This design was run with a modified .lib file in place of the original IHP SG13G2 PDK's. Gate delays, capacitances and power were changed (see the excerpt below), so these are not the results of the original IHP SG13G2. The PDK's .lef, .gds and wire RC files are unchanged.

## config.mk

```make
export PLATFORM = ihp-sg13g2
export DESIGN_NAME = ex_muldiv_unit
export DESIGN_NICKNAME = d
export VERILOG_FILES = /design/src/rtl/ex_muldiv_unit.sv
export SDC_FILE = /design/constraint.sdc
export NUM_CORES = 1
export LEC_CHECK = 0
export ABC_AREA = 1
export BUFFER_PORTS_ARGS = -buffer_cell sg13g2_buf_2
export CAP_MARGIN = 15
export CORE_MARGIN = 24
export CORE_UTILIZATION = 55
export DETAILED_ROUTE_END_ITERATION = 8
export GPL_TIMING_DRIVEN = 0
export HOLD_SLACK_MARGIN = 0.12
export LIB_FILES = /design/modified/sg13g2_stdcell_typ_1p20V_25C.lib
export PLACE_DENSITY = 0.78
export SLEW_MARGIN = 0
export SYNTH_ARGS = -nofsm -noshare
export SYNTH_HDL_FRONTEND = slang
export SYNTH_SLANG_ARGS = --single-unit
```

## constraint.sdc

```tcl
create_clock -name clk_i -period 3.8 [get_ports clk_i]
set_clock_uncertainty 0.2 [all_clocks]
set_input_delay 0.19 -clock clk_i [delete_from_list [all_inputs] [get_ports clk_i]]
set_output_delay 0.19 -clock clk_i [all_outputs]
set_load 0.005 [all_outputs]
```

## src/rtl/ex_muldiv_unit.sv

```systemverilog
// Iterative MULT/MULTU/DIV/DIVU unit for the EX stage, producing HI/LO.
// Optional multiply early-out is enabled by defining MULDIV_EARLY_OUT_EN.
module ex_muldiv_unit #(
    parameter int WIDTH = 32,
    parameter int CNT_W = 6
) (
    input  logic             clk_i,
    input  logic             rst_i,
    input  logic             start_i,
    input  logic [1:0]       op_i,
    input  logic [WIDTH-1:0] src1_i,
    input  logic [WIDTH-1:0] src2_i,
    output logic             busy_o,
    output logic             done_o,
    output logic [WIDTH-1:0] hi_o,
    output logic [WIDTH-1:0] lo_o,
    output logic             dbz_o
);

    typedef enum logic [1:0] {S_IDLE, S_RUN, S_FIX} state_t;

    state_t           r_state;
    logic [CNT_W-1:0] r_cnt;
    logic [1:0]       r_op;
    logic [WIDTH-1:0] r_dvs;
    logic [WIDTH-1:0] r_acc;
    logic [WIDTH-1:0] r_lo;
    logic             r_neg_res;
    logic             r_neg_rem;
    logic             r_dbz_pend;
    logic             r_busy;
    logic             r_done;
    logic [WIDTH-1:0] r_hi_out;
    logic [WIDTH-1:0] r_lo_out;
    logic             r_dbz;

    logic             w_s1neg;
    logic             w_s2neg;
    logic [WIDTH-1:0] w_mag1;
    logic [WIDTH-1:0] w_mag2;
    logic             w_div0;
    logic [WIDTH:0]   w_sum;
    logic [WIDTH-1:0] w_mul_acc;
    logic [WIDTH-1:0] w_mul_lo;
    logic [WIDTH:0]   w_rem_sh;
    logic             w_ge;
    logic [WIDTH-1:0] w_div_acc;
    logic [WIDTH-1:0] w_div_lo;
    logic [WIDTH-1:0] w_nxt_acc;
    logic [WIDTH-1:0] w_nxt_lo;
    logic             w_last;
    logic [2*WIDTH-1:0] w_prod;
    logic [2*WIDTH-1:0] w_prod_neg;

    // Operand sign handling: magnitudes feed the unsigned datapath.
    assign w_s1neg = op_i[0] & src1_i[WIDTH-1];
    assign w_s2neg = op_i[0] & src2_i[WIDTH-1];
    assign w_mag1  = w_s1neg ? ('0 - src1_i) : src1_i;
    assign w_mag2  = w_s2neg ? ('0 - src2_i) : src2_i;
    assign w_div0  = op_i[1] && (src2_i == '0);

    // Shift-add multiply step: multiplier lives in r_lo, product shifts in.
    assign w_sum     = {1'b0, r_acc} + (r_lo[0] ? {1'b0, r_dvs} : '0);
    assign w_mul_acc = w_sum[WIDTH:1];
    assign w_mul_lo  = {w_sum[0], r_lo[WIDTH-1:1]};

    // Restoring divide step: dividend shifts out of r_lo, quotient shifts in.
    assign w_rem_sh  = {r_acc, r_lo[WIDTH-1]};
    assign w_ge      = (w_rem_sh >= {1'b0, r_dvs});
    assign w_div_acc = w_ge ? (w_rem_sh[WIDTH-1:0] - r_dvs)
                            : w_rem_sh[WIDTH-1:0];
    assign w_div_lo  = {r_lo[WIDTH-2:0], w_ge};

    assign w_nxt_acc = r_op[1] ? w_div_acc : w_mul_acc;
    assign w_nxt_lo  = r_op[1] ? w_div_lo  : w_mul_lo;
    assign w_last    = (r_cnt == CNT_W'(WIDTH-1));

    assign w_prod     = {r_acc, r_lo};
    assign w_prod_neg = '0 - w_prod;

`ifdef MULDIV_EARLY_OUT_EN
    logic               r_eo;
    logic [CNT_W-1:0]   w_cnt1;
    logic [WIDTH-1:0]   w_rest_mask;
    logic               w_eo_hit;
    logic [CNT_W-1:0]   w_shamt;
    logic [2*WIDTH-1:0] w_aligned;

    // Multiplier bits not yet consumed after this step all zero -> finish now.
    assign w_cnt1      = r_cnt + CNT_W'(1);
    assign w_rest_mask = {WIDTH{1'b1}} >> w_cnt1;
    assign w_eo_hit    = !r_op[1] && !w_last &&
                         ((w_mul_lo & w_rest_mask) == '0);
    assign w_shamt     = CNT_W'(WIDTH-1) - r_cnt;
    assign w_aligned   = {w_mul_acc, w_mul_lo} >> w_shamt;
`endif

    // Control FSM, datapath registers and registered outputs.
    always_ff @(posedge clk_i) begin
        if (rst_i) begin
            r_state    <= S_IDLE;
            r_cnt      <= '0;
            r_op       <= '0;
            r_dvs      <= '0;
            r_acc      <= '0;
            r_lo       <= '0;
            r_neg_res  <= 1'b0;
            r_neg_rem  <= 1'b0;
            r_dbz_pend <= 1'b0;
            r_busy     <= 1'b0;
            r_done     <= 1'b0;
            r_hi_out   <= '0;
            r_lo_out   <= '0;
            r_dbz      <= 1'b0;
`ifdef MULDIV_EARLY_OUT_EN
            r_eo       <= 1'b0;
`endif
        end else begin
            r_done <= 1'b0;
            case (r_state)
                S_IDLE: begin
                    if (start_i) begin
                        r_busy    <= 1'b1;
                        r_dbz     <= 1'b0;
                        r_op      <= op_i;
                        r_cnt     <= '0;
                        r_neg_res <= w_s1neg ^ w_s2neg;
                        r_neg_rem <= w_s1neg;
                        if (w_div0) begin
                            r_acc      <= src1_i;
                            r_dbz_pend <= 1'b1;
                            r_state    <= S_FIX;
                        end else begin
                            r_acc      <= '0;
                            r_dbz_pend <= 1'b0;
                            r_lo  <= op_i[1] ? w_mag1 : w_mag2;
                            r_dvs <= op_i[1] ? w_mag2 : w_mag1;
                            r_state    <= S_RUN;
                        end
                    end
                end
                S_RUN: begin
`ifdef MULDIV_EARLY_OUT_EN
                    if (r_eo) begin
                        r_state <= S_FIX;
                    end else if (w_eo_hit) begin
                        {r_acc, r_lo} <= w_aligned;
                        r_eo <= 1'b1;
                    end else begin
                        r_acc <= w_nxt_acc;
                        r_lo  <= w_nxt_lo;
                        r_cnt <= r_cnt + CNT_W'(1);
                        if (w_last) r_state <= S_FIX;
                    end
`else
                    r_acc <= w_nxt_acc;
                    r_lo  <= w_nxt_lo;
                    r_cnt <= r_cnt + CNT_W'(1);
                    if (w_last) r_state <= S_FIX;
`endif
                end
                S_FIX: begin
                    if (r_dbz_pend) begin
                        r_hi_out <= r_acc;
                        r_lo_out <= '1;
                        r_dbz    <= 1'b1;
                    end else if (r_op[1]) begin
                        r_hi_out <= r_neg_rem ? ('0 - r_acc) : r_acc;
                        r_lo_out <= r_neg_res ? ('0 - r_lo) : r_lo;
                    end else begin
                        {r_hi_out, r_lo_out} <= r_neg_res ? w_prod_neg
                                                          : w_prod;
                    end
                    r_done  <= 1'b1;
                    r_busy  <= 1'b0;
                    r_state <= S_IDLE;
`ifdef MULDIV_EARLY_OUT_EN
                    r_eo    <= 1'b0;
`endif
                end
                default: r_state <= S_IDLE;
            endcase
        end
    end

    assign busy_o = r_busy;
    assign done_o = r_done;
    assign hi_o   = r_hi_out;
    assign lo_o   = r_lo_out;
    assign dbz_o  = r_dbz;

endmodule

```

## ihp-sg13g2_excerpts/config.mk

```make
# From ihp-sg13g2/config.mk (excerpt)
# The design's config.mk overrides what is set with ?=.
export DONT_USE_CELLS += \
sg13g2_lgcp_1 \
sg13g2_sighold \
sg13g2_slgcp_1 \
sg13g2_dfrbp_2
export IO_PLACER_V ?= Metal2
export IO_PLACER_H ?= Metal3
export CORE_MARGIN ?= 17.5
export PLACE_DENSITY ?= 0.65
export MIN_ROUTING_LAYER    ?= Metal2
export MAX_ROUTING_LAYER    ?= Metal5
```

## ihp-sg13g2_excerpts/tech.lef

```lef
# From ihp-sg13g2/lef/sg13g2_tech.lef (excerpt)
LAYER Metal2
  TYPE ROUTING ;
  DIRECTION VERTICAL ;
  PITCH 0.48 ;
  WIDTH 0.20 ;
END Metal2
LAYER Metal3
  TYPE ROUTING ;
  DIRECTION HORIZONTAL ;
  PITCH 0.42 ;
  WIDTH 0.20 ;
END Metal3
LAYER Metal4
  TYPE ROUTING ;
  DIRECTION VERTICAL ;
  PITCH 0.48 ;
  WIDTH 0.20 ;
END Metal4
LAYER Metal5
  TYPE ROUTING ;
  DIRECTION HORIZONTAL ;
  PITCH 0.42 ;
  WIDTH 0.20 ;
END Metal5
# From ihp-sg13g2/lef/sg13g2_stdcell.lef (excerpt)
SITE CoreSite
  CLASS CORE ;
  SIZE 0.48 BY 3.78 ;
END CoreSite
```

## ihp-sg13g2_excerpts/setRC.tcl

```tcl
# From ihp-sg13g2/setRC.tcl (excerpt)
# kohm/um and pF/um, for estimates until the routed wires are extracted.
set_layer_rc -layer Metal2 -resistance 2.53519E-03 -capacitance 1.69121E-04
set_layer_rc -layer Metal3 -resistance 1.54329E-03 -capacitance 1.82832E-04
set_layer_rc -layer Metal4 -resistance 6.31424E-04 -capacitance 1.66454E-04
set_layer_rc -layer Metal5 -resistance 6.84051E-04 -capacitance 8.57431E-05
set_wire_rc -signal -resistance 2.07259E-03 -capacitance 1.73072E-04
set_wire_rc -clock -resistance 2.48603E-03 -capacitance 1.44812E-04
```

## ihp-sg13g2_excerpts/modified/cells.lib

```liberty
/* modified .lib: these are not the original PDK's values */
/* Excerpt of the modified library that the flow read. It holds, for a selection of cell families,
   the type with the most instances after synthesis of the first run. It also covers part of the
   worst setup path after layout of the first run. Some of that path's arcs have their delay table,
   with only the index points near the path's slews and loads. Where several tables fit an arc's
   edges, the slowest sets its delay; tables that set no delay on this path are left out. Further
   tables are examples, with their first few index points only. Everything else is left out. */
/* /design/modified/sg13g2_stdcell_typ_1p20V_25C.lib (modified) */
library (sg13g2_stdcell_typ_1p20V_25C) {
  delay_model : table_lookup;
  capacitive_load_unit (1,pf);
  leakage_power_unit : "1pW";
  time_unit : "1ns";
  voltage_unit : "1V";
  nom_voltage : 1.2;
  power_lut_template (POWER_7x7ds1) {
    variable_1 : input_transition_time;
    variable_2 : total_output_net_capacitance;
  }
  lu_table_template (TIMING_DELAY_7x7ds1) {
    variable_1 : input_net_transition;
    variable_2 : total_output_net_capacitance;
  }
  power_lut_template (passive_POWER_7x1ds1) {
    variable_1 : input_transition_time;
  }
  cell (sg13g2_a21oi_1) {
    area : 9.072;
    cell_leakage_power : 56.0937;
    pin (Y) {
      direction : "output";
      function : "!((A1*A2)+B1)";
      timing () {
        related_pin : "A1";
        timing_sense : negative_unate;
        timing_type : combinational;
        cell_rise (TIMING_DELAY_7x7ds1) {
          index_1 ("0.0186, 0.0966");
          index_2 ("0.001, 0.0234");
          values ( \
            "0.0398737, 0.151898", \
            "0.0617506, 0.179488" \
          );
        }
      }
      internal_power () {
        related_pin : "B1";
        rise_power (POWER_7x7ds1) {
          index_1 ("0.0186, 0.0966, 0.174");
          index_2 ("0.001, 0.0234, 0.039");
          values ( \
            "0.00240321, 0.0028827, 0.00283847", \
            "0.00233951, 0.00261601, 0.00266748", \
            "0.00250454, 0.00253398, 0.00259774" \
          );
        }
      }
    }
    pin (A1) {
      direction : "input";
      capacitance : 0.00229058;
    }
    pin (A2) {
      direction : "input";
      capacitance : 0.00231761;
    }
    pin (B1) {
      direction : "input";
      capacitance : 0.0021875;
    }
  }
  cell (sg13g2_and2_1) {
    area : 9.072;
    cell_leakage_power : 68.805;
    pin (X) {
      direction : "output";
      function : "(A*B)";
      timing () {
        related_pin : "A";
        timing_sense : positive_unate;
        timing_type : combinational;
        cell_rise (TIMING_DELAY_7x7ds1) {
          index_1 ("0.0186, 0.0966");
          index_2 ("0.001, 0.0234, 0.039");
          values ( \
            "0.0875127, 0.178308, 0.235996", \
            "0.130003, 0.222083, 0.279671" \
          );
        }
      }
    }
    pin (A) {
      direction : "input";
      capacitance : 0.00256799;
    }
    pin (B) {
      direction : "input";
      capacitance : 0.00256148;
    }
  }
  cell (sg13g2_buf_1) {
    area : 7.2576;
    cell_leakage_power : 59.5712;
    pin (X) {
      direction : "output";
      function : "A";
      timing () {
        related_pin : "A";
        timing_sense : positive_unate;
        timing_type : combinational;
        cell_fall (TIMING_DELAY_7x7ds1) {
          index_1 ("0.0966, 0.174");
          index_2 ("0.001, 0.0234");
          values ( \
            "0.0632562, 0.105181", \
            "0.0780115, 0.120963" \
          );
        }
      }
    }
    pin (A) {
      direction : "input";
      capacitance : 0.00167491;
    }
  }
  cell (sg13g2_dfrbpq_1) {
    area : 48.9888;
    cell_leakage_power : 321.625;
    pin (Q) {
      direction : "output";
      function : "IQ";
      timing () {
        related_pin : "CLK";
        timing_sense : non_unate;
        timing_type : rising_edge;
        cell_fall (TIMING_DELAY_7x7ds1) {
          index_1 ("0.0186, 0.0966");
          index_2 ("0.001, 0.0234");
          values ( \
            "0.157371, 0.2133", \
            "0.195732, 0.25179" \
          );
        }
      }
    }
    pin (CLK) {
      direction : "input";
      capacitance : 0.00279738;
      internal_power () {
        rise_power (passive_POWER_7x1ds1) {
          index_1 ("0.0186, 0.0966");
          values ( \
            "0.0122619, 0.0118332" \
          );
        }
      }
    }
    pin (D) {
      direction : "input";
      capacitance : 0.00143382;
    }
    pin (RESET_B) {
      direction : "input";
      capacitance : 0.00513753;
    }
    ff (IQ,IQN) {
      clear : "RESET_B'";
      clocked_on : "CLK";
      next_state : "D";
    }
  }
  cell (sg13g2_inv_1) {
    area : 5.4432;
    cell_leakage_power : 22.6812;
    pin (Y) {
      direction : "output";
      function : "!(A)";
      timing () {
        related_pin : "A";
        timing_sense : negative_unate;
        timing_type : combinational;
        cell_fall (TIMING_DELAY_7x7ds1) {
          index_1 ("0.0186, 0.0966");
          index_2 ("0.001, 0.0234");
          values ( \
            "0.0222699, 0.080806", \
            "0.0444463, 0.131992" \
          );
        }
      }
    }
    pin (A) {
      direction : "input";
      capacitance : 0.00295347;
    }
  }
  cell (sg13g2_mux2_1) {
    area : 18.144;
    cell_leakage_power : 123.169;
    pin (X) {
      direction : "output";
      function : "(!S*A0)+(S*A1)";
      timing () {
        related_pin : "A0";
        timing_sense : positive_unate;
        timing_type : combinational;
        cell_rise (TIMING_DELAY_7x7ds1) {
          index_1 ("0.0186, 0.0966, 0.174");
          index_2 ("0.001, 0.0234, 0.039");
          values ( \
            "0.0832059, 0.157582, 0.204333", \
            "0.120608, 0.195335, 0.242187", \
            "0.14606, 0.221728, 0.26873" \
          );
        }
      }
    }
    pin (A0) {
      direction : "input";
      capacitance : 0.00283616;
    }
    pin (A1) {
      direction : "input";
      capacitance : 0.0029423;
    }
    pin (S) {
      direction : "input";
      capacitance : 0.00515132;
    }
  }
  cell (sg13g2_nand2_1) {
    area : 7.2576;
    cell_leakage_power : 41.4353;
    pin (Y) {
      direction : "output";
      function : "!(A*B)";
    }
    pin (A) {
      direction : "input";
      capacitance : 0.0026262;
    }
    pin (B) {
      direction : "input";
      capacitance : 0.00271009;
    }
  }
  cell (sg13g2_nand2_2) {
    area : 10.8864;
    pin (Y) {
      direction : "output";
      function : "!(A*B)";
      timing () {
        related_pin : "B";
        timing_sense : negative_unate;
        timing_type : combinational;
        cell_fall (TIMING_DELAY_7x7ds1) {
          index_1 ("0.0186, 0.0966, 0.174");
          index_2 ("0.001, 0.0468");
          values ( \
            "0.0469557, 0.186459", \
            "0.0802977, 0.238214", \
            "0.0990168, 0.282384" \
          );
        }
      }
    }
    pin (A) {
      direction : "input";
      capacitance : 0.00508837;
    }
    pin (B) {
      direction : "input";
      capacitance : 0.00519895;
    }
  }
  cell (sg13g2_nor2_1) {
    area : 7.2576;
    cell_leakage_power : 29.8525;
    pin (Y) {
      direction : "output";
      function : "!(A+B)";
      internal_power () {
        related_pin : "B";
        rise_power (POWER_7x7ds1) {
          index_1 ("0.0186, 0.0966, 0.174");
          index_2 ("0.001, 0.0234");
          values ( \
            "0.00163174, 0.00193694", \
            "0.00157081, 0.00175191", \
            "0.00168337, 0.00173576" \
          );
        }
      }
    }
    pin (A) {
      direction : "input";
      capacitance : 0.00288865;
    }
    pin (B) {
      direction : "input";
      capacitance : 0.00277311;
    }
  }
  cell (sg13g2_nor2_2) {
    area : 10.8864;
    pin (Y) {
      direction : "output";
      function : "!(A+B)";
      timing () {
        related_pin : "A";
        timing_sense : negative_unate;
        timing_type : combinational;
        cell_rise (TIMING_DELAY_7x7ds1) {
          index_1 ("0.0186, 0.0966, 0.174");
          index_2 ("0.001, 0.0234");
          values ( \
            "0.0429401, 0.115761", \
            "0.0683736, 0.149219", \
            "0.0813035, 0.175196" \
          );
        }
      }
    }
    pin (A) {
      direction : "input";
      capacitance : 0.00551315;
    }
    pin (B) {
      direction : "input";
      capacitance : 0.0053241;
    }
  }
  cell (sg13g2_o21ai_1) {
    area : 9.072;
    cell_leakage_power : 58.2544;
    pin (Y) {
      direction : "output";
      function : "!((A1+A2)*B1)";
      timing () {
        related_pin : "A1";
        timing_sense : negative_unate;
        timing_type : combinational;
        cell_rise (TIMING_DELAY_7x7ds1) {
          index_1 ("0.0186, 0.0966");
          index_2 ("0.001, 0.0234, 0.039");
          values ( \
            "0.0782046, 0.261644, 0.387251", \
            "0.111558, 0.299557, 0.425496" \
          );
        }
      }
    }
    pin (A1) {
      direction : "input";
      capacitance : 0.0028321;
    }
    pin (A2) {
      direction : "input";
      capacitance : 0.0028061;
    }
    pin (B1) {
      direction : "input";
      capacitance : 0.00269609;
    }
  }
  cell (sg13g2_or2_1) {
    area : 9.072;
    cell_leakage_power : 80.4265;
    pin (X) {
      direction : "output";
      function : "(A+B)";
      timing () {
        related_pin : "A";
        timing_sense : positive_unate;
        timing_type : combinational;
        cell_rise (TIMING_DELAY_7x7ds1) {
          index_1 ("0.0186, 0.0966, 0.174");
          index_2 ("0.001, 0.0234");
          values ( \
            "0.0783497, 0.170054", \
            "0.130007, 0.222439", \
            "0.163321, 0.256961" \
          );
        }
      }
    }
    pin (A) {
      direction : "input";
      capacitance : 0.00239469;
    }
    pin (B) {
      direction : "input";
      capacitance : 0.00222821;
    }
  }
  cell (sg13g2_tiehi) {
    area : 7.2576;
    cell_leakage_power : 19.7425;
    pin (L_HI) {
      direction : "output";
      function : "1";
    }
  }
  cell (sg13g2_xnor2_1) {
    area : 14.5152;
    cell_leakage_power : 85.6975;
    pin (Y) {
      direction : "output";
      function : "!(A^B)";
      timing () {
        related_pin : "B";
        timing_sense : positive_unate;
        timing_type : combinational;
        when : "A";
        cell_fall (TIMING_DELAY_7x7ds1) {
          index_1 ("0.0186, 0.0966, 0.174");
          index_2 ("0.001, 0.0234");
          values ( \
            "0.0568325, 0.12892", \
            "0.0821268, 0.156121", \
            "0.0985509, 0.173459" \
          );
        }
      }
    }
    pin (A) {
      direction : "input";
      capacitance : 0.00489096;
    }
    pin (B) {
      direction : "input";
      capacitance : 0.00442683;
    }
  }
}
```

# results with the modified .lib
# Use of the excerpt's cells after synthesis of the first run
# synth_cell_usage
cell_type,n,area_um2
a21oi_1,488,4427.1
inv_1,452,2460.3
nor2_1,417,3026.4
buf_1,190,1378.9
dfrbpq_1,175,8573.0
xnor2_1,146,2119.2
nand2_1,112,812.9
o21ai_1,51,462.7
nand2_2,19,206.8
nor2_2,14,152.4
and2_1,4,36.3
or2_1,2,18.1
mux2_1,1,18.1
tiehi,1,7.3
other types (19),438,5059.9
all cells,2510,28759.6

# Worst setup path after layout of the first run, arc by arc
# With extracted wires. A load is pins plus wire; the timer also models wire resistance, so a delay can differ from the table's value at that load.
# layout_launch
path_kind,reg-to-reg
launch_clk_at_ns,0.2399
# layout_arcs
cell_type,arc,edges,wire_delay_in_ns,input_transition_ns,fanout,load_pF,cell_delay_ns,out_arrival_ns
dfrbpq_1,CLK->Q,rise->fall,0.0000,0.0204,1,0.0099,0.1805,0.4204
buf_8,A->X,fall->fall,0.0001,0.0399,2,0.0161,0.0581,0.4786
nor3_2,A->Y,fall->rise,0.0003,0.0164,2,0.0095,0.1167,0.5955
nand2_2,A->Y,rise->fall,0.0001,0.1038,2,0.0100,0.1038,0.6994
nor3_2,C->Y,fall->rise,0.0001,0.0760,2,0.0138,0.1336,0.8330
nand2_2,A->Y,rise->fall,0.0001,0.1348,1,0.0066,0.0990,0.9321
nor2_2,A->Y,fall->rise,0.0001,0.0709,2,0.0102,0.0922,1.0243
nand2_2,A->Y,rise->fall,0.0001,0.0714,2,0.0116,0.0956,1.1200
nor3_2,C->Y,fall->rise,0.0002,0.0743,2,0.0135,0.1311,1.2513
nand2_2,B->Y,rise->fall,0.0003,0.1324,1,0.0068,0.1104,1.3621
nor2_2,A->Y,fall->rise,0.0000,0.0632,2,0.0142,0.1030,1.4651
nand2_2,A->Y,rise->fall,0.0002,0.0877,2,0.0097,0.0962,1.5615
[13 not listed],-,-,-,-,-,-,-,-
inv_2,A->Y,fall->rise,0.0001,0.0566,2,0.0109,0.0478,3.0365
nand2_2,A->Y,rise->fall,0.0001,0.0392,2,0.0146,0.0908,3.1274
inv_2,A->Y,fall->rise,0.0001,0.0853,2,0.0139,0.0632,3.1907
a21oi_2,A1->Y,rise->fall,0.0001,0.0510,2,0.0273,0.0907,3.2815
nor3_2,C->Y,fall->rise,0.0009,0.0842,2,0.0103,0.1185,3.4009
nand2b_2,B->Y,rise->fall,0.0001,0.1150,3,0.0150,0.1262,3.5272
buf_1,A->X,fall->fall,0.0003,0.0974,1,0.0057,0.0722,3.5997
a21oi_2,B1->Y,fall->rise,0.0001,0.0218,3,0.0140,0.0681,3.6679
a21oi_1,A1->Y,rise->fall,0.0001,0.0904,1,0.0058,0.0758,3.7439
xnor2_1,B->Y,fall->fall,0.0001,0.0537,1,0.0036,0.0766,3.8206
a21oi_1,A1->Y,fall->rise,0.0000,0.0467,1,0.0037,0.0614,3.8820
inv_1,A->Y,rise->fall,0.0000,0.0525,1,0.0016,0.0338,3.9158
# layout_path_end
arrival_ns,3.9158
required_ns,3.7255
path_slack_ns,-0.1903

# results with the modified .lib
==> results.ini, run 1 <==
[synth]
synth_compound_area_share_pct=22.6
ys_ff_latch=175
synth.area.top_cells=dfrbpq_1 30%, a21oi_1 15%, nor2_1 11%, inv_1 8.6%, xnor2_1 7.4%
synth_xor_area_share_pct=9.03
syn_avg_cell_area_um2=11.5
synth_simple_gate_area_share_pct=22.9
yosysWarnings=1
synth_area_um2=28800
syn_inst=2510
synth_comb_area_leader=simple AND/OR/NAND/NOR gates
synth_top_area_cell=dfrbpq_1
seq_area_frac_synth_pct=29.8
synth_top_area_share_pct=29.8
synth.area.mux_share_pct=0.0631
yosys.cell_types.count=33

[worst_setup_path]
slowest_stage=dfrbpq_1
crit_path_end_kind=flop
max_stage_delay_ns=0.18
critPathArrivalTime_ns=3.92
reg2reg_to=hi_o[19]
crit_fanout=3
r2r_cells=36
reg2reg_from=r_lo[0]
required_ns=3.73
path_class=flop to flop
endpoint=hi_o[19]
path_common_cell=nand2_2
critPathLaunch=r_lo[0]
r2r_slack_ns=-0.19
cp-start-kind=flop

[clock_network]
clk_latency_ns=0.25
root_buffer=buf_8
clock-sinks=175
cts_tree=done
cts_max_level=5
cts_buffer_depth=3
cts_buffers=49
cts.reportedPaths.clkPinSlew_ns=0.02

[die]
die_w_um=277
die-area_um2=76600
num_tap_cells=0
rows=59
num_io_pins=136
core_um2=51000
start_util_pct=56.4
die_y_um=277

[min_path]
hold_path.class=flop to flop

[timing]
max_slew.worst_pin.slew_ns=0.588
drv_fanout=1
timing.final.hold_violations=0
rsz0062_at_grt=yes
fin_crit_ns=3.99
slew_viol_final=0
maxClockFrequency_mhz=251
fin_ws_ns=-0.190
timing.slew.headroom_pct=76.6
setup_viol=32
fin_crit_sh_pct=105

[layout]
area_growth_pct=28.2
n_antenna_cell=0
final_util_pct=72.3
multi_input_area_um2=16200
regArea_um2=8570
final_cell_area_um2=36900
nets=3282
fillers=2443
drive_gt1_share_pct=13.7

[pwr]
p_leak_nw=460
p_seq_share_pct=43.0
combPwrFrac_pct=27.0
intPower_mw=5.07
p_switching_mw=1.86
power.share.switching_pct=26.9
ir_worst_vdd_mv=6.41
p_per_area_nw_per_um2=188
clockPowerShare_pct=30.0

[global_route]
antenna_found_initial=0
grt_overflow=0
grtUsageTotal_pct=16.3
grt_pass1_wl_um=141000
grt_pass1_vias=18751
grt_max_degree=17

[routing]
route.metal3.wl_um=42800
viasPerCell=6.41
vias=20669
ant_nets=0
drc=0
first_iter_violations=2399
wl_per_cell_um=31.0
wl_metal4_um=15900
routed.top_layer=Metal5
drt-total-wl_um=99900
wl_metal2_um=39600
dr.pass1.iters=5

[status]
violations=max-fanout violations, negative setup slack
status=finished, violations left

[placement]
gp_congestion=0.601
dpl.hpwl_um=77700
port_buffers=127
dpl-instance-area_um2=32100

[run]
maxCapViolations=0

sequential cells by signal (all words and copies together), names as in the netlist:
| signal | count |
|---|---|
| r_acc | 32 |
| busy_o | 1 |
| dbz_o | 1 |
| lo_o | 32 |
| r_dvs | 32 |
| r_neg_rem | 1 |
| r_op | 1 |
| r_cnt | 6 |
| r_lo | 32 |
| done_o | 1 |
| r_state | 2 |
| r_dbz_pend | 1 |
| hi_o | 32 |
| r_neg_res | 1 |
cells in the mapped netlist (all sizes together):
cell,n
o21ai,51
buf,228
xor2,33
a22oi,61
and2,4
inv,465
or2,2
a21oi,496
nor2b,59
nand3,17
nand2b,24
xnor2,146
nand4,2
nor2,431
tiehi,1
nor4,17
mux2,1
nand2,131
nor3,109
dfrbpq,175
a221oi,57
kinds of logic after synthesis:
| logic type | Yosys count |
|---|---|
| AOI/OAI and AO/OA | 665 |
| DFF | 175 |
| other | 1 |
| muxes | 1 |
| and+or+nand+nor | 796 |
| xor gates and xnor gates | 179 |
| buffers and inverters | 693 |
routing by layer:
layer | track usage (%) | vias up
Metal5 | 0.296 | -
Metal4 | 3.80 | 177
Metal3 | 26.2 | 1923
Metal2 | 36.1 | 9236
Metal1 | - | 9333
repair_timing:
action / in CTS / in global routing
endpoints found under the hold margin: 108 / 0
resized for setup: 25 / 125
setup endpoints to repair: 60 / 129
pin swaps: 20 / 76
setup buffers: 44 / 93
hold buffers: 100 / 0
worst max-delay path: cells and delay by family, from the launching register on:
kind	cells	cell delay [ns]
AO/OA/AOI/OAI	4	0.30
XOR/XNOR	1	0.08
buffers and inverters	8	0.46
flip-flops	1	0.18
AND/OR/NAND/NOR	23	2.66
power groups by stage:
stage / logic [mW] / clock network, mW / registers, mW
final: 1.87 / 2.08 / 2.98
after global routing: 1.98 / 2.15 / 2.99
after CTS: 1.70 / 2.05 / 2.98
after detailed placement: 1.59 / 0 / 3.00
after global placement: 1.48 / 0 / 3.00
after floorplan: 1.01 / 0 / 2.99
cell usage in the layout (no fill, tap or decap):
cell	netlist	routed
nand2b_1	21	21
and2_1	4	4
nor2_1	417	376
inv_4	5	7
a21oi_1	488	446
nand2b_2	3	3
nand4_1	2	2
o21ai_1	51	51
nand2_1	112	96
dlygate4sd3_1	0	100
buf_2	16	158
nand3_1	17	17
nor4_1	14	14
xor2_1	33	33
nor2b_2	10	15
buf_8	8	45
a21oi_2	8	50
tiehi	1	175
inv_2	8	12
dfrbpq_1	175	175
buf_1	190	416
nor3_1	90	85
nand2_2	19	35
inv_1	452	461
or2_1	2	2
a221oi_1	57	57
nor4_2	3	3
nor3_2	19	24
nor2_2	14	55
nor2b_1	49	44
a22oi_1	61	61
mux2_1	1	1
buf_4	14	20
xnor2_1	146	146
buf_16	0	16
cell type report:
type,instances,area share [%]
buffer,228,5.22
clock buffer,49,4.08
clock inverter,15,0.221
inverter,465,7.03
multi-input combinational,1641,43.9
sequential,175,23.3
tie,175,3.45
timing repair buffer,478,12.8
metrics by stage:
step / setup TNS, ns / hold slack (ns) / setup WS, ns / instances / total power, mW
6_report: -3.42 / 0.119 / -0.190 / 3226 / 6.93
3_3_place_gp: -0.944 / 0.0764 / -0.188 / 2811 / 4.48
5_1_grt: -14.30 / 0.140 / -0.374 / 3226 / 7.12
2_1_floorplan: 0 / 0.0619 / 0.559 / 2684 / 4.01
4_1_cts: -0.525 / 0.120 / -0.0702 / 3143 / 6.73
3_5_place_dp: -23.20 / 0.0776 / -0.700 / 2935 / 4.59
how the worst min path moves through the flow:
stage,startpoint,endpoint,cells past startpoint
final,lo_o[21],lo_o[21],2
after detailed placement,r_cnt[2],r_cnt[2],2
after floorplan,r_cnt[2],r_cnt[2],2
after CTS,hi_o[11],hi_o[11],2
after global placement,r_cnt[3],r_cnt[3],2
after global routing,lo_o[21],lo_o[21],2
No activity file was read; power rests on OpenSTA's default activity.
==> inputs of run 2 (changes only) <==
--- a/config.mk
+++ b/config.mk
@@ -5,16 +5,17 @@
 export SDC_FILE = /design/constraint.sdc
 export NUM_CORES = 1
 export LEC_CHECK = 0
-export ABC_AREA = 1
 export BUFFER_PORTS_ARGS = -buffer_cell sg13g2_buf_2
 export CAP_MARGIN = 15
+export CELL_PAD_IN_SITES_DETAIL_PLACEMENT = 1
+export CELL_PAD_IN_SITES_GLOBAL_PLACEMENT = 1
 export CORE_MARGIN = 24
-export CORE_UTILIZATION = 55
+export CORE_UTILIZATION = 48
 export DETAILED_ROUTE_END_ITERATION = 8
 export GPL_TIMING_DRIVEN = 0
 export HOLD_SLACK_MARGIN = 0.12
 export LIB_FILES = /design/modified/sg13g2_stdcell_typ_1p20V_25C.lib
-export PLACE_DENSITY = 0.78
+export PLACE_DENSITY = 0.86
 export SLEW_MARGIN = 0
 export SYNTH_ARGS = -nofsm -noshare
 export SYNTH_HDL_FRONTEND = slang
# results with the modified .lib
==> results.ini, run 2 <==
[timing]
max_slew.worst_pin.slew_ns=0.545  ; was 0.588 ns
fin_crit_ns=3.72  ; was 3.99 ns
timing.final.hold_violations=0  ; unchanged
setup_viol=0  ; was 32
maxClockFrequency_mhz=269  ; was 251 MHz
timing.setup.tns_ns=0  ; was -3.42 ns
hold_ws_ns=0.124  ; was 0.119 ns
slew_viol_final=0  ; unchanged
timing.slew.headroom_pct=78.2  ; was 76.6%
drv_fanout=1  ; unchanged
rsz0062_at_grt=no  ; was yes
fin_crit_sh_pct=97.8  ; was 105%

[status]
status=finished, violations left  ; unchanged
violations=max-fanout violations  ; was max-fanout violations, negative setup slack

[die]
core_um2=65300  ; was 51000 µm²
die_w_um=306  ; was 277 µm
num_tap_cells=0  ; unchanged
die_y_um=306  ; was 277 µm
start_util_pct=49.0  ; was 56.4%
num_io_pins=136  ; unchanged
rows=67  ; was 59
die-area_um2=93700  ; was 76600 µm²

[global_route]
grtUsageTotal_pct=17.0  ; was 16.3%
antenna_found_initial=0  ; unchanged
grt_max_degree=17  ; unchanged
grt_overflow=0  ; unchanged
grt_pass1_wl_um=177000  ; was 141000 µm
grt_pass1_vias=21579  ; was 18751

[worst_setup_path]
r2r_slack_ns=0.08  ; was -0.19 ns
critPathArrivalTime_ns=3.61  ; was 3.92 ns
path_class=flop to flop  ; unchanged
cp-start-kind=flop  ; unchanged
crit_fanout=8  ; was 3
required_ns=3.70  ; was 3.73 ns
crit_path_end_kind=flop  ; unchanged

[layout]
final_cell_mix=540 x buf_1, 304 x nor2_1, 266 x a21oi_1, 264 x o21ai_1, 262 x nand2_1  ; was 461 x inv_1, 446 x a21oi_1, 416 x buf_1, 376 x nor2_1
nets=3285  ; was 3282
final_common_cell=buf_1  ; was inv_1
multi_input_area_um2=20100  ; was 16200 µm²
drive_gt1_share_pct=6.01  ; was 13.7%
area_growth_pct=17.8  ; was 28.2%
regArea_um2=8570  ; unchanged
fillers=4994  ; was 2443
n_antenna_cell=0  ; unchanged

[synth]
yosys.cell_types.count=34  ; was 33
yosysWarnings=1  ; unchanged
syn_inst=2671  ; was 2510
synth_top_area_share_pct=26.8  ; was 29.8%
yosysMostFrequentCell=buf_1  ; was a21oi_1
seq_area_frac_synth_pct=26.8  ; was 29.8%
synth_area_um2=32000  ; was 28800 µm²
syn_avg_cell_area_um2=12.0  ; was 11.5 µm²
synth_top_area_cell=dfrbpq_1  ; unchanged
synth.area.top_cells=dfrbpq_1 27%, buf_1 8.2%, a21oi_1 7.5%, o21ai_1 7.5%, nor2_1 6.9%  ; was dfrbpq_1 30%, a21oi_1 15%, nor2_1 11%, inv_1 8.6%, xnor2_1 7.4%
synth_ff_type=dfrbpq_1  ; unchanged
ys_ff_latch=175  ; unchanged
synth_common_cells=360 x buf_1, 304 x nor2_1, 266 x a21oi_1  ; was 488 x a21oi_1, 452 x inv_1, 417 x nor2_1

[clock_network]
root_buffer=buf_8  ; unchanged
cts_tree=done  ; unchanged
cts_max_level=5  ; unchanged
cts.reportedPaths.clkPinSlew_ns=0.02  ; about the same
cts_buffer_depth=3  ; unchanged
clock-sinks=175  ; unchanged
cts_buffers=49  ; unchanged
clk_latency_ns=0.25  ; about the same

[routing]
viasPerCell=6.92  ; was 6.41
drt-total-wl_um=124000  ; was 99900 µm
ant_nets=0  ; unchanged
first_iter_violations=2047  ; was 2399
vias=22336  ; was 20669
dr.pass1.iters=5  ; unchanged
drc=0  ; unchanged
wl_per_cell_um=38.3  ; was 31.0 µm

[pwr]
p_leak_nw=603  ; was 460 nW
ir_worst_vdd_mv=3.18  ; was 6.41 mV
p_per_area_nw_per_um2=190  ; was 188 nW/µm²

[placement]
gp_congestion=0.570  ; was 0.601
dpl.hpwl_um=101000  ; was 77700 µm
port_buffers=99  ; was 127

[run]
maxCapViolations=0  ; unchanged

[min_path]
hold_path.class=flop to flop  ; unchanged

## run 2: cell count changes in the layout (fill, tap and decap cells not counted), sizes merged, moves of 32 or more
| cell | delta |
|---|---|
| xor2 | +47 |
| buf | +65 |
| nand2 | +132 |
| or2 | +40 |
| and2 | +56 |
| inv | -390 |
| o21ai | +213 |
| a21oi | -230 |
| nand2b | +41 |
| nand3 | +48 |
| dlygate4sd3 | -64 |
| a21o | +32 |
| mux2 | +51 |
| nor2 | -125 |
## run 2: path summary, 6_finish.rpt
kind / endpoint / cells past startpoint / start
min: hi_o[17] / 2 / hi_o[17]
max: r_acc[29] / 21 / r_lo[0]
max reg2reg: r_acc[29] / 21 / r_lo[0]
min reg2reg: hi_o[17] / 2 / hi_o[17]
## run 2: cell type report
class                      count  area share [%]
timing repair buffer         320            7.53
clock buffer                  49            3.99
sequential                   175            22.7
buffer                       387            7.78
clock inverter                15           0.217
inverter                      75            1.08
tie                          175            3.37
multi-input combinational   2033            53.3
## run 2: kinds of logic (layout without fill, tap and decap cells)
kind of cell,Yosys count,count (layout),share of synthesized area [%]
xor+xnor,219,219,9.94
simple gates,1103,1103,29.6
flops,175,175,26.8
buf+inv,462,846,10.4
mux,52,52,2.95
other cells,1,175,0.0227
compound gates,659,659,20.2
## run 2: what timing repair did
item / in CTS / in global routing
hold buffers: 36 / 0
endpoints found under the hold margin: 39 / 0
setup buffers: 0 / 4
endpoints found under the setup margin: 17 / 17
pin swaps: 0 / 2
gates resized for setup: 3 / 3
## run 2: per-stage QoR
step	instance area [µm²]	setup slack, ns	utilization, %	power (mW)	cells
2_1_floorplan	33300	1.36	-	4.26	2845
3_3_place_gp	34200	0.185	52.3	4.80	2944
3_5_place_dp	35500	-0.175	54.3	4.98	3125
4_1_cts	37700	0.0357	57.7	7.07	3225
5_1_grt	37700	0.00511	57.8	7.41	3229
6_report	37700	0.0846	57.8	7.18	3229
## run 2: report_power, final
part / switching (mW) / internal, mW
Clock: 0.648 / 1.43
Combinational: 1.36 / 0.810
Sequential: 0.0126 / 2.92
## run 2: worst max-delay path, cell delays in order, from the launching register on
cell and delay [ns]:
dfrbpq_1 0.17, buf_4 0.08, buf_1 0.09, buf_1 0.17
buf_1 0.14, buf_1 0.23, buf_1 0.12, buf_1 0.17
buf_1 0.14, buf_1 0.20, buf_1 0.12, buf_1 0.20
buf_1 0.15, buf_2 0.18, buf_1 0.15, buf_2 0.19
buf_1 0.11, buf_2 0.16, nand3b_1 0.17, a221oi_1 0.14
a221oi_1 0.11, a221oi_1 0.14
## run 2: per-layer routing
layer,vias up,GRT usage [%],wire [µm]
Metal3,1625,25.6,51600
Metal4,75,4.26,16600
Metal2,10615,39.8,54600
Metal5,-,0.154,909
Metal1,10021,-,-
==> inputs of run 3 (changes only) <==
--- a/config.mk
+++ b/config.mk
@@ -5,7 +5,7 @@
 export SDC_FILE = /design/constraint.sdc
 export NUM_CORES = 1
 export LEC_CHECK = 0
-export BUFFER_PORTS_ARGS = -buffer_cell sg13g2_buf_2
+export BUFFER_PORTS_ARGS = -buffer_cell sg13g2_buf_4
 export CAP_MARGIN = 15
 export CELL_PAD_IN_SITES_DETAIL_PLACEMENT = 1
 export CELL_PAD_IN_SITES_GLOBAL_PLACEMENT = 1
# results with the modified .lib
==> results.ini, run 3 (synthesis results as in run 2) <==
[routing]
wl_per_cell_um=39.0  ; was 38.3 µm
wl_metal4_um=16700  ; was 16600 µm
dr.pass1.iters=4  ; was 5
drc=0  ; unchanged
drt-total-wl_um=126000  ; was 124000 µm
vias=22291  ; was 22336
route.metal3.wl_um=51500  ; was 51600 µm
ant_nets=0  ; unchanged
wl_metal2_um=56600  ; was 54600 µm
viasPerCell=6.90  ; was 6.92
first_iter_violations=2207  ; was 2047

[die]
die_y_um=306  ; unchanged
rows=67  ; unchanged
die-area_um2=93700  ; unchanged
die_w_um=306  ; unchanged
core_um2=65300  ; unchanged
num_io_pins=136  ; unchanged
start_util_pct=49.0  ; unchanged
num_tap_cells=0  ; unchanged

[placement]
gp_congestion=0.560  ; was 0.570
dpl.hpwl_um=102000  ; was 101000 µm
port_buffers=99  ; unchanged
place_ws_ns=-0.167  ; was -0.175 ns

[min_path]
min_to=hi_o[30]  ; was hi_o[17]
hold_path.class=flop to flop  ; unchanged
holdPathStages=2  ; unchanged
worstHoldStart=hi_o[30]  ; was hi_o[17]

[status]
status=finished, violations left  ; unchanged
violations=max-fanout violations  ; unchanged

[worst_setup_path]
reg2reg_to=r_acc[6]  ; was r_acc[29]
cp-start-kind=flop  ; unchanged
r2r_slack_ns=0.11  ; was 0.08 ns
path_class=flop to flop  ; unchanged
required_ns=3.66  ; was 3.70 ns
r2r_cells=21  ; unchanged
reg2reg_from=r_lo[0]  ; unchanged
critPathArrivalTime_ns=3.55  ; was 3.61 ns
crit_path_end_kind=flop  ; unchanged
crit_fanout=8  ; unchanged

[layout]
regArea_um2=8570  ; unchanged
final_common_cell=buf_1  ; unchanged
area_growth_pct=19.6  ; was 17.8%
final_cell_mix=540 x buf_1, 304 x nor2_1, 266 x a21oi_1, 264 x o21ai_1, 262 x nand2_1  ; unchanged
drive_gt1_share_pct=6.00  ; was 6.01%
final_util_pct=58.6  ; was 57.8%
fillers=4952  ; was 4994
multi_input_area_um2=20100  ; unchanged
n_antenna_cell=0  ; unchanged
nets=3287  ; was 3285

[global_route]
grt_max_degree=17  ; unchanged
grt_overflow=0  ; unchanged
grt_pass1_vias=21567  ; was 21579
grtUsageTotal_pct=17.3  ; was 17.0%
grt_pass1_wl_um=180000  ; was 177000 µm
antenna_found_initial=0  ; unchanged

[timing]
maxClockFrequency_mhz=271  ; was 269 MHz
timing.final.hold_violations=0  ; unchanged
max_slew.worst_pin.slew_ns=0.559  ; was 0.545 ns
slew_viol_final=0  ; unchanged
fin_crit_sh_pct=97.1  ; was 97.8%
fin_ws_ns=0.111  ; was 0.0846 ns
timing.slew.headroom_pct=77.7  ; was 78.2%
drv_fanout=1  ; unchanged
timing.setup.tns_ns=0  ; unchanged
fin_crit_ns=3.69  ; was 3.72 ns
setup_viol=0  ; unchanged

[run]
maxCapViolations=0  ; unchanged

[clock_network]
root_buffer=buf_8  ; unchanged
cts_tree=done  ; unchanged
cts_max_level=5  ; unchanged
cts_buffers=49  ; unchanged
clk_latency_ns=0.26  ; was 0.25 ns
clock-sinks=175  ; unchanged
cts_buffer_depth=3  ; unchanged
cts.reportedPaths.clkPinSlew_ns=0.02  ; about the same

[pwr]
total_power_mw=7.24  ; was 7.18 mW
p_leak_nw=599  ; was 603 nW
ir_worst_vdd_mv=4.83  ; was 3.18 mV
p_per_area_nw_per_um2=189  ; was 190 nW/µm²

run 3: stage by stage:
stage | cell area (µm²) | hold WS [ns] | std cells
2_1_floorplan | 33300 | 0.0679 | 2845
3_3_place_gp | 34700 | 0.0724 | 2944
3_5_place_dp | 36000 | 0.0781 | 3125
4_1_cts | 38200 | 0.120 | 3227
5_1_grt | 38300 | 0.139 | 3231
6_report | 38300 | 0.117 | 3231
run 3: worst max-delay path: stages, from the launching register on:
cell	delay [ns]
dfrbpq_1	0.18
buf_4	0.09
buf_1	0.11
buf_1	0.16
buf_1	0.13
buf_2	0.16
buf_1	0.10
buf_1	0.17
buf_1	0.13
buf_1	0.19
buf_1	0.11
buf_1	0.19
buf_1	0.16
buf_2	0.17
buf_1	0.14
buf_2	0.18
buf_1	0.17
buf_2	0.19
nand2_1	0.12
a221oi_1	0.16
a21oi_1	0.05
a221oi_1	0.22
run 3: final cells by class:
type                       count  share of cell area, %
multi-input combinational   2033                   52.5
sequential                   175                   22.4
timing repair buffer         322                   8.91
buffer                       387                   7.66
clock buffer                  49                   3.93
tie                          175                   3.32
inverter                      75                   1.07
clock inverter                15                  0.213
run 3: metal layers:
layer	vias up	part of all wire (%)	track usage, %
Metal1	10013	-	-
Metal2	10605	45	41.0
Metal3	1562	41	25.5
Metal4	111	13	4.36
Metal5	-	0.89	0.212
run 3: worst max path at each step:
stage | startpoint | to | slack [ns]
6_report | r_lo[0] | r_acc[6] | 0.11
3_5_place_dp | r_acc[2] | r_acc[4] | -0.17
3_3_place_gp | r_dvs[11] | r_acc[24] | 0.20
5_1_grt | r_acc[2] | r_acc[4] | -0.001
4_1_cts | r_lo[0] | r_acc[6] | 0.04
2_1_floorplan | r_lo[1] | lo_o[28] | 1.36
run 3: timing repair:
| action | 4_1_cts | 5_1_grt |
|---|---|---|
| hold buffers | 38 | 0 |
| gates resized for setup | 3 | 4 |
| endpoints found under the hold margin | 44 | 0 |
| setup endpoints to repair | 14 | 14 |
| pin swaps | 0 | 2 |
| setup buffers | 0 | 4 |
run 3: where the power goes:
part	switching (mW)	internal, mW
clock	0.673	1.43
sequential	0.0129	2.92
combinational	1.38	0.819
